[src/rtl/mem_writer.sv]
// mem_writer: loads a depth x width word store either from a ready/valid
// stream or by filling each address with its own index. An independent,
// registered read port returns zero-extended words with 1-cycle latency.
module mem_writer #(
  parameter int A     = 32,
  parameter int width = 4,
  parameter int depth = 16,
  localparam int AW   = $clog2(depth)
) (
  input  logic             clk,
  input  logic             rst,
  input  logic             start,
  input  logic             mode,
  input  logic             abort,
  input  logic             in_valid,
  input  logic [width-1:0] in_data,
  output logic             in_ready,
  output logic             busy,
  output logic             done,
  output logic [AW-1:0]    wr_ptr,
  input  logic [AW-1:0]    rd_addr,
  output logic [A-1:0]     rd_data
);

  typedef enum logic [1:0] {IDLE, STREAM, FILL, DONE} state_t;

  localparam logic [AW-1:0] LAST    = AW'(depth - 1);
  localparam logic [AW:0]   DEPTH_W = (AW + 1)'(depth);

  state_t             state_q, state_d;
  logic [AW-1:0]      wr_ptr_q, wr_ptr_d;
  logic [A-1:0]       rd_data_q, rd_data_d;
  logic [width-1:0]   mem_q [depth];
  logic               we;
  logic [width-1:0]   wdata;
  logic               at_last;
  logic [AW-1:0]      ptr_next;
  logic               rd_ok;

  assign at_last  = (wr_ptr_q == LAST);
  assign ptr_next = at_last ? '0 : wr_ptr_q + 1'b1;
  // Addresses past the last word (non-power-of-2 depth) read back as zero.
  assign rd_ok    = ({1'b0, rd_addr} < DEPTH_W);

  // Next-state, write strobe and status outputs.
  always_comb begin
    state_d  = state_q;
    wr_ptr_d = wr_ptr_q;
    we       = 1'b0;
    wdata    = in_data;
    in_ready = 1'b0;
    busy     = 1'b0;
    done     = 1'b0;
    case (state_q)
      IDLE: begin
        // abort outranks start so a simultaneous pair leaves us idle
        if (start && !abort) begin
          wr_ptr_d = '0;
          state_d  = mode ? FILL : STREAM;
        end
      end
      STREAM: begin
        in_ready = 1'b1;
        busy     = 1'b1;
        if (abort) begin
          state_d = IDLE;
        end else if (in_valid) begin
          we       = 1'b1;
          wr_ptr_d = ptr_next;
          if (at_last) state_d = DONE;
        end
      end
      FILL: begin
        busy  = 1'b1;
        wdata = width'(wr_ptr_q);
        if (abort) begin
          state_d = IDLE;
        end else begin
          we       = 1'b1;
          wr_ptr_d = ptr_next;
          if (at_last) state_d = DONE;
        end
      end
      DONE: begin
        done    = 1'b1;
        state_d = IDLE;
      end
      default: state_d = IDLE;
    endcase
  end

  // Read path: old contents on a same-address write, zero when out of range.
  always_comb begin
    rd_data_d = '0;
    if (rd_ok) rd_data_d = A'(mem_q[rd_addr]);
  end

  // Control and read-data registers; reset wins over everything.
  always_ff @(posedge clk) begin
    if (rst) begin
      state_q   <= IDLE;
      wr_ptr_q  <= '0;
      rd_data_q <= '0;
    end else begin
      state_q   <= state_d;
      wr_ptr_q  <= wr_ptr_d;
      rd_data_q <= rd_data_d;
    end
  end

  // Storage array: never cleared by reset, write suppressed during reset.
  always_ff @(posedge clk) begin
    if (we && !rst) mem_q[wr_ptr_q] <= wdata;
  end

  assign wr_ptr  = wr_ptr_q;
  assign rd_data = rd_data_q;

endmodule

[config.mk]
export PLATFORM = ihp-sg13g2
export DESIGN_NAME = mem_writer
export DESIGN_NICKNAME = d
export VERILOG_FILES = /design/src/rtl/mem_writer.sv
export SDC_FILE = /design/constraint.sdc
export NUM_CORES = 1
export LEC_CHECK = 0
export BUFFER_PORTS_ARGS = -buffer_cell sg13g2_buf_2
export CAP_MARGIN = 20
export CORE_MARGIN = 20
export CORE_UTILIZATION = 51
export CTS_CLUSTER_DIAMETER = 60
export DETAILED_ROUTE_END_ITERATION = 7
export HOLD_SLACK_MARGIN = 0.08
export PLACE_DENSITY = 0.83
export SYNTH_ARGS = -nofsm -noshare
export SYNTH_HDL_FRONTEND = slang
export SYNTH_SLANG_ARGS = --single-unit
[constraint.sdc]
create_clock -name clk -period 1.5 [get_ports clk]
set_input_delay 0.3 -clock clk [delete_from_list [all_inputs] [get_ports clk]]
set_output_delay 0.3 -clock clk [all_outputs]
set_load 0.005 [all_outputs]
==> run summary, run 1 <==
## Clock tree
* Post-CTS Hold Buffers: 0
* number of buffers inserted during clock tree synthesis: 17
* clock sink count: 74
* clock-pin transition on the worst setup and hold timing paths: 30 ps
* latest clock arrival within the worst-skew pair: 340 ps
* root buffer selected by CTS: sg13g2_buf_4
* count of buffers added by post-CTS timing repair for setup: 0
* number of H-tree levels: 4
* worst-case clock buffer depth: 2
* clock tree from TritonCTS: done
* post-cts repair resize count: 0

## Power and ir drop
* peak supply drop: 5.332 mV
* part of the power in combinational logic: 5.6%
* internal power: 3666 µW
* clock share of power: 31.0%
* cell area power density: 526.2 mW/mm²
* sequential power share: 63.4%
* Static Leakage: 0.3542 µW
* sw frac: 15.85%
* net switching component of the power: 690.3 µW

## Cells and area
* number of nets in the layout: 481
* Core Util, Final: 62.34%
* Antenna Cells: 0
* P&R area growth vs syn: 17.27%
* share of post-route cells with drive strength above 1: 12.10%
* leading cell types in the layout, fill and taps excluded: sg13g2_dfrbpq_1, sg13g2_tiehi, sg13g2_mux2_1

## Synthesis
* number of distinct standard cells referenced by the synthesized netlist: 33
* number of warnings reported in the yosys synthesis log: 1
* most used flip-flop cell after synthesis: sg13g2_dfrbpq_1
* post-synth design cell area: 0.007060 mm²
* sequential element share of the synthesized area: 51.35%
* post-synthesis cell count: 331
* largest cells by area after synthesis: sg13g2_dfrbpq_1, sg13g2_mux2_1, sg13g2_mux4_1
* fraction of synthesized cell area taken by the top area cell type: 51.35%
* post-synthesis sequential element count: 74
* cell accounting for the most synthesized area: sg13g2_dfrbpq_1
* average cell area after synthesis: 21.33 µm²

## Global route
* maximum number of pins on one net before global-route repair: 17
* global-route usage over all layers: 7.215%
* initial antenna violation count: 0
* first-pass GRT wire length: 19.43 mm
* gr ovfl total: 0
* number of global-route vias before repair: 2928

## Timing
* worst-case clock skew: 6.714 ps
* Hold Violations, Final: 0
* Least-Margin Pin Slew: 457.0 ps
* setup repair after global routing missed its margin: false
* Max Clk Rate: 0.7276 GHz
* share of the cycle needed by the critical path after routing: 91.62%
* setup violation total in the final timing report: 0
* max-slew violation total from the final report: 0
* minimum clock period after layout: 1374 ps
* final-layout setup total negative slack: 0 ps
* worst slew margin relative to its limit: 81.77%
* number of max-fanout violations in the final report: 1

## Run status
* violations in the final reports: fanout limit
* status: finished with violations

## Place
* Routability Congestion: 0.5018
* number of buffers inserted by port buffering: 24
* Detail Placement HPWL: 9.615 mm

## Setup path
* CP cell instances: nand2b_1, buf_2, o21ai_1, buf_1, mux2_1
* critical register-to-register path startpoint: state_q[0]
* crit-path max cell delay: 380 ps
* required time reported for the critical path endpoint: 1720 ps
* Worst Setup SP: state_q[0]
* critical path data arrival time: 1590 ps
* kind of start point of the critical path: flip-flop
* Worst Path Class, Setup: flip-flop to flip-flop
* Critical Path End Type: flip-flop
* CP Max Fanout: 7
* Slowest-stage cell, CP: sg13g2_o21ai_1

## Floorplanning
* top-level I/O count: 53
* area of the core: 0.01328 mm²
* Tapcell Cnt: 0
* die boundary width: 157.7 µm
* initial standard-cell utilization of the core: 53.16%
* Rows: 30
* die height: 157.7 µm
* Die Area: 0.02486 mm²

## Detailed routing
* via count: 2668
* number of detailed-route iterations in the first pass: 5
* initial drt markers: 237
* via/cell ratio: 5.665
* DR DRC count: 0
* number of routed nets with antenna violations: 0
* post-DR wirelength/cell: 26.04 µm
* wirelength, routed: 12.26 mm

## Worst hold path
* min-delay worst type: input port to flip-flop
* Worst Hold Launch: abort

## Run
* total of max-cap violations: 0

## state kept, by name (all words and copies together), names as in the netlist
signal and flops:
mem_q 64, rd_data 4, wr_ptr 4, state_q 2
## power by group through the flow
stage,Combinational [µW],Sequential [µW],Clock (µW)
after floorplan,195,2780,0
after global placement,231,2790,0
after detailed placement,235,2790,0
after CTS,236,2760,1370
after global routing,271,2760,1460
final,243,2760,1350
## final cells by class
cell class / instances / area, µm²
fill: 664 / 5002
clock inverter: 6 / 32.66
multi-input combinational: 199 / 2919
timing repair buffer: 67 / 537.1
inverter: 6 / 32.66
tie: 102 / 740.3
sequential: 74 / 3625
clock buffer: 17 / 391.9
## kinds of logic after synthesis
family / count (synthesis) / share of synthesized area [%]
buffers and inverters: 56 / 7.093
flip-flops: 74 / 51.35
other: 2 / 0.2056
AND/OR/NAND/NOR: 97 / 14.39
XOR/XNOR: 1 / 0.2056
AO/OA/AOI/OAI: 20 / 2.825
multiplexers: 81 / 23.93
## worst paths after layout
path                       end  slack [ps]  depth (start not counted)
setup / recovery  mem_q[13][0]         130                          5
hold / removal       wr_ptr[1]         240                          3
setup reg to reg  mem_q[13][0]         130                          5
hold reg to reg    mem_q[8][3]         320                          1
## critical path: cells and delay by family (launching register included)
family,cells,cell delay (ps)
buf+inv,2,370
mux,1,120
compound gates,1,380
flops,1,190
simple gates,1,190
## through the flow
| step | setup WS (ps) | cell area, µm² | hold slack [ps] | total power, µW | std cells |
|---|---|---|---|---|---|
| 2_1_floorplan | 311.9 | 7786 | 298.5 | 2973 | 431 |
| 3_3_place_gp | 108.2 | 7855 | 307.9 | 3017 | 448 |
| 3_5_place_dp | 77.95 | 7855 | 310.8 | 3023 | 448 |
| 4_1_cts | 128.4 | 8279 | 226.8 | 4370 | 471 |
| 5_1_grt | 0.02787 | 8279 | 243.2 | 4490 | 471 |
| 6_report | 125.6 | 8279 | 238.9 | 4356 | 471 |
## synth_stat cells, types with 4 or more instances
library cell,n
sg13g2_a22oi_1,4
sg13g2_a21oi_1,6
sg13g2_mux2_1,70
sg13g2_nand2_1,12
sg13g2_buf_4,4
sg13g2_nor4_2,7
sg13g2_o21ai_1,7
sg13g2_buf_1,40
sg13g2_inv_1,6
sg13g2_nor2_1,11
sg13g2_nand3_1,8
sg13g2_nor2b_1,5
sg13g2_nor3_1,7
sg13g2_nand4_1,11
sg13g2_mux4_1,11
sg13g2_dfrbpq_1,74
sg13g2_or2_1,6
sg13g2_nand2b_1,12
## routing by layer
metal / vias to the layer above / global-route usage (%) / wire length, µm
Metal1: 1395 / - / -
Metal2: 1207 / 17.80 / 6465
Metal3: 63 / 11.64 / 5425
Metal4: 3 / 0.1307 / 349
Metal5: - / 0 / 22
No activity file was read; power rests on OpenSTA's default activity.
==> run 2: changes to the inputs <==
==> config.mk (replaced) <==
export PLATFORM = ihp-sg13g2
export DESIGN_NAME = mem_writer
export DESIGN_NICKNAME = d
export VERILOG_FILES = /design/src/rtl/mem_writer.sv
export SDC_FILE = /design/constraint.sdc
export NUM_CORES = 1
export LEC_CHECK = 0
export CAP_MARGIN = 20
export CORE_MARGIN = 20
export CORE_UTILIZATION = 51
export CTS_CLUSTER_DIAMETER = 60
export DETAILED_ROUTE_END_ITERATION = 7
export DONT_BUFFER_PORTS = 1
export HOLD_SLACK_MARGIN = 0.08
export PLACE_DENSITY = 0.79
export SYNTH_ARGS = -nofsm -noshare
export SYNTH_HDL_FRONTEND = slang
export SYNTH_SLANG_ARGS = --single-unit
==> run 2 against run 1 <==
The run still ends with fanout limit unresolved. Fmax grew 1.8%. Non-clock buffer count is 45 lower. First-iteration DRC count fell by 55%. Largest power group unchanged. Critical endpoint is now mem_q[15][2]. Clock skew hardly changed. Register-to-register slack better by 20 ps. Sequential share of layout area rose by 2.0 points. Combinational power fell by 19%.
==> run summary, run 2 (synthesized netlist as in run 1, its figures left out) <==
## Floorplanning
* area of the core: 0.01328 mm²
* Die Area: 0.02486 mm²
* die boundary width: 157.7 µm
* top-level I/O count: 53
* Rows: 30
* Tapcell Cnt: 0
* initial standard-cell utilization of the core: 53.16%
* die height: 157.7 µm

## Timing
* minimum clock period after layout: 1350 ps
* setup repair after global routing missed its margin: false
* setup violation total in the final timing report: 0
* worst slew margin relative to its limit: 80.71%
* final-layout setup total negative slack: 0 ps
* max-slew violation total from the final report: 0
* worst-case clock skew: 6.480 ps
* share of the cycle needed by the critical path after routing: 89.97%
* Max Clk Rate: 0.7410 GHz
* number of max-fanout violations in the final report: 1
* Hold Violations, Final: 0
* Least-Margin Pin Slew: 483.8 ps

## Clock tree
* number of H-tree levels: 4
* clock-pin transition on the worst setup and hold timing paths: 30 ps
* latest clock arrival within the worst-skew pair: 330 ps
* clock tree from TritonCTS: done
* root buffer selected by CTS: sg13g2_buf_4
* number of buffers inserted during clock tree synthesis: 17
* count of buffers added by post-CTS timing repair for setup: 0
* clock sink count: 74
* worst-case clock buffer depth: 2

## Detailed routing
* via/cell ratio: 5.716
* initial drt markers: 106
* post-DR wirelength/cell: 27.59 µm
* via count: 2435
* wirelength, routed: 11.75 mm
* number of detailed-route iterations in the first pass: 4
* number of routed nets with antenna violations: 0
* DR DRC count: 0

## Power and ir drop
* part of the power in combinational logic: 4.6%
* sequential power share: 64.4%
* overall power: 4288 µW
* internal power: 3646 µW
* Static Leakage: 0.3812 µW
* clock share of power: 31.1%
* cell area power density: 541.5 mW/mm²
* net switching component of the power: 641.2 µW
* peak supply drop: 7.089 mV
* sw frac: 14.95%

## Global route
* Metal2 track demand over resource: 15.91%
* gr ovfl total: 0
* first-pass GRT wire length: 17.94 mm
* number of global-route vias before repair: 2620
* Metal3 Track Usage GR: 11.31%
* Metal4 global-route usage: 0%
* layer with the highest usage: Metal2
* global-route usage over all layers: 6.681%
* maximum number of pins on one net before global-route repair: 29
* initial antenna violation count: 0

## Run status
* violations in the final reports: fanout limit
* status: finished with violations

## Cells and area
* share of post-route cells with drive strength above 1: 7.746%
* number of inserted filler cells in the final layout: 644
* final instance area: 0.007918 mm²
* number of nets in the layout: 436
* number of flip-flops under the largest register name: 64
* sequential standard cell area: 0.003625 mm²
* register name with the most flops: mem_q
* P&R area growth vs syn: 12.16%
* area of the multi-input gates: 0.002919 mm²
* Antenna Cells: 0
* post-layout instance count excluding filler cells: 426
* leading cell types in the layout, fill and taps excluded: sg13g2_dfrbpq_1, sg13g2_tiehi, sg13g2_mux2_1

## Run
* total of max-cap violations: 0

## Setup path
* Worst Path Class, Setup: flip-flop to flip-flop
* CP Max Fanout: 6
* kind of start point of the critical path: flip-flop
* required time reported for the critical path endpoint: 1710 ps
* critical path data arrival time: 1560 ps
* Critical Path End Type: flip-flop

## Place
* Routability Congestion: 0.5338
* cell total after placement: 402
* number of buffers inserted by port buffering: 0
* placed inst area: 0.007477 mm²
* Detail Placement HPWL: 9.171 mm

## Worst hold path
* min-delay worst type: input port to flip-flop

[run 2: cell count changes in the layout (fill, tap and decap cells not counted)]
| cell | before | now |
|---|---|---|
| sg13g2_buf_1 | 39 | 17 |
| sg13g2_buf_2 | 28 | 4 |
| sg13g2_dlygate4sd3_1 | 0 | 1 |
[run 2: critical path, stage by stage (launching register included)]
cell and delay [ps]:
sg13g2_dfrbpq_1 260, sg13g2_nand2_2 110, sg13g2_nor2_1 160, sg13g2_nand4_1 460
sg13g2_mux2_1 230
[run 2: cell type report]
type                    count  area share [%]
repair buffers             22           2.223
clock buffers              17           4.950
clock inverters             6          0.4125
inverters                   6          0.4125
multi-input cells         199           36.87
tie cells                 102           9.349
flip-flops and latches     74           45.78
[run 2: per-stage QoR]
step / utilization [%] / hold slack [ps] / worst slack, ps
detailed placement: 56.30 / 310.0 / 146.5
finish: 59.62 / 106.5 / 150.4
floorplan: - / 298.5 / 311.9
CTS: 59.62 / 109.1 / 150.3
global route: 59.62 / 99.96 / 45.04
global placement: 56.30 / 308.1 / 183.2
[run 2: per-layer routing]
metal / vias up / wire [µm] / part of all wire (%)
Metal1: 1311 / - / -
Metal3: 35 / 5465 / 46
Metal5: - / 0 / 0
Metal4: 0 / 270 / 2.3
Metal2: 1089 / 6017 / 51
[run 2: path summary, 6_finish.rpt]
kind | from | slack [ps] | end | cells past startpoint
worst min register to register | mem_q[14][0] | 320 | mem_q[14][0] | 1
worst min-delay path | rd_addr[1] | 110 | rd_data[1] | 2
worst max-delay path | wr_ptr[0] | 150 | mem_q[15][2] | 4
worst max register to register | wr_ptr[0] | 150 | mem_q[15][2] | 4
[run 2: repair_timing]
action                    CTS  global route
hold endpoints to repair    1             0
resized for setup           0             0
hold buffers                1             0
[run 2: power by group through the flow]
stage	Clock [µW]	Sequential (µW)	Combinational, µW
after detailed placement	0	2790	186
after floorplan	0	2780	195
after CTS	1350	2760	189
final	1330	2760	196
after global placement	0	2780	182
after global routing	1430	2760	217
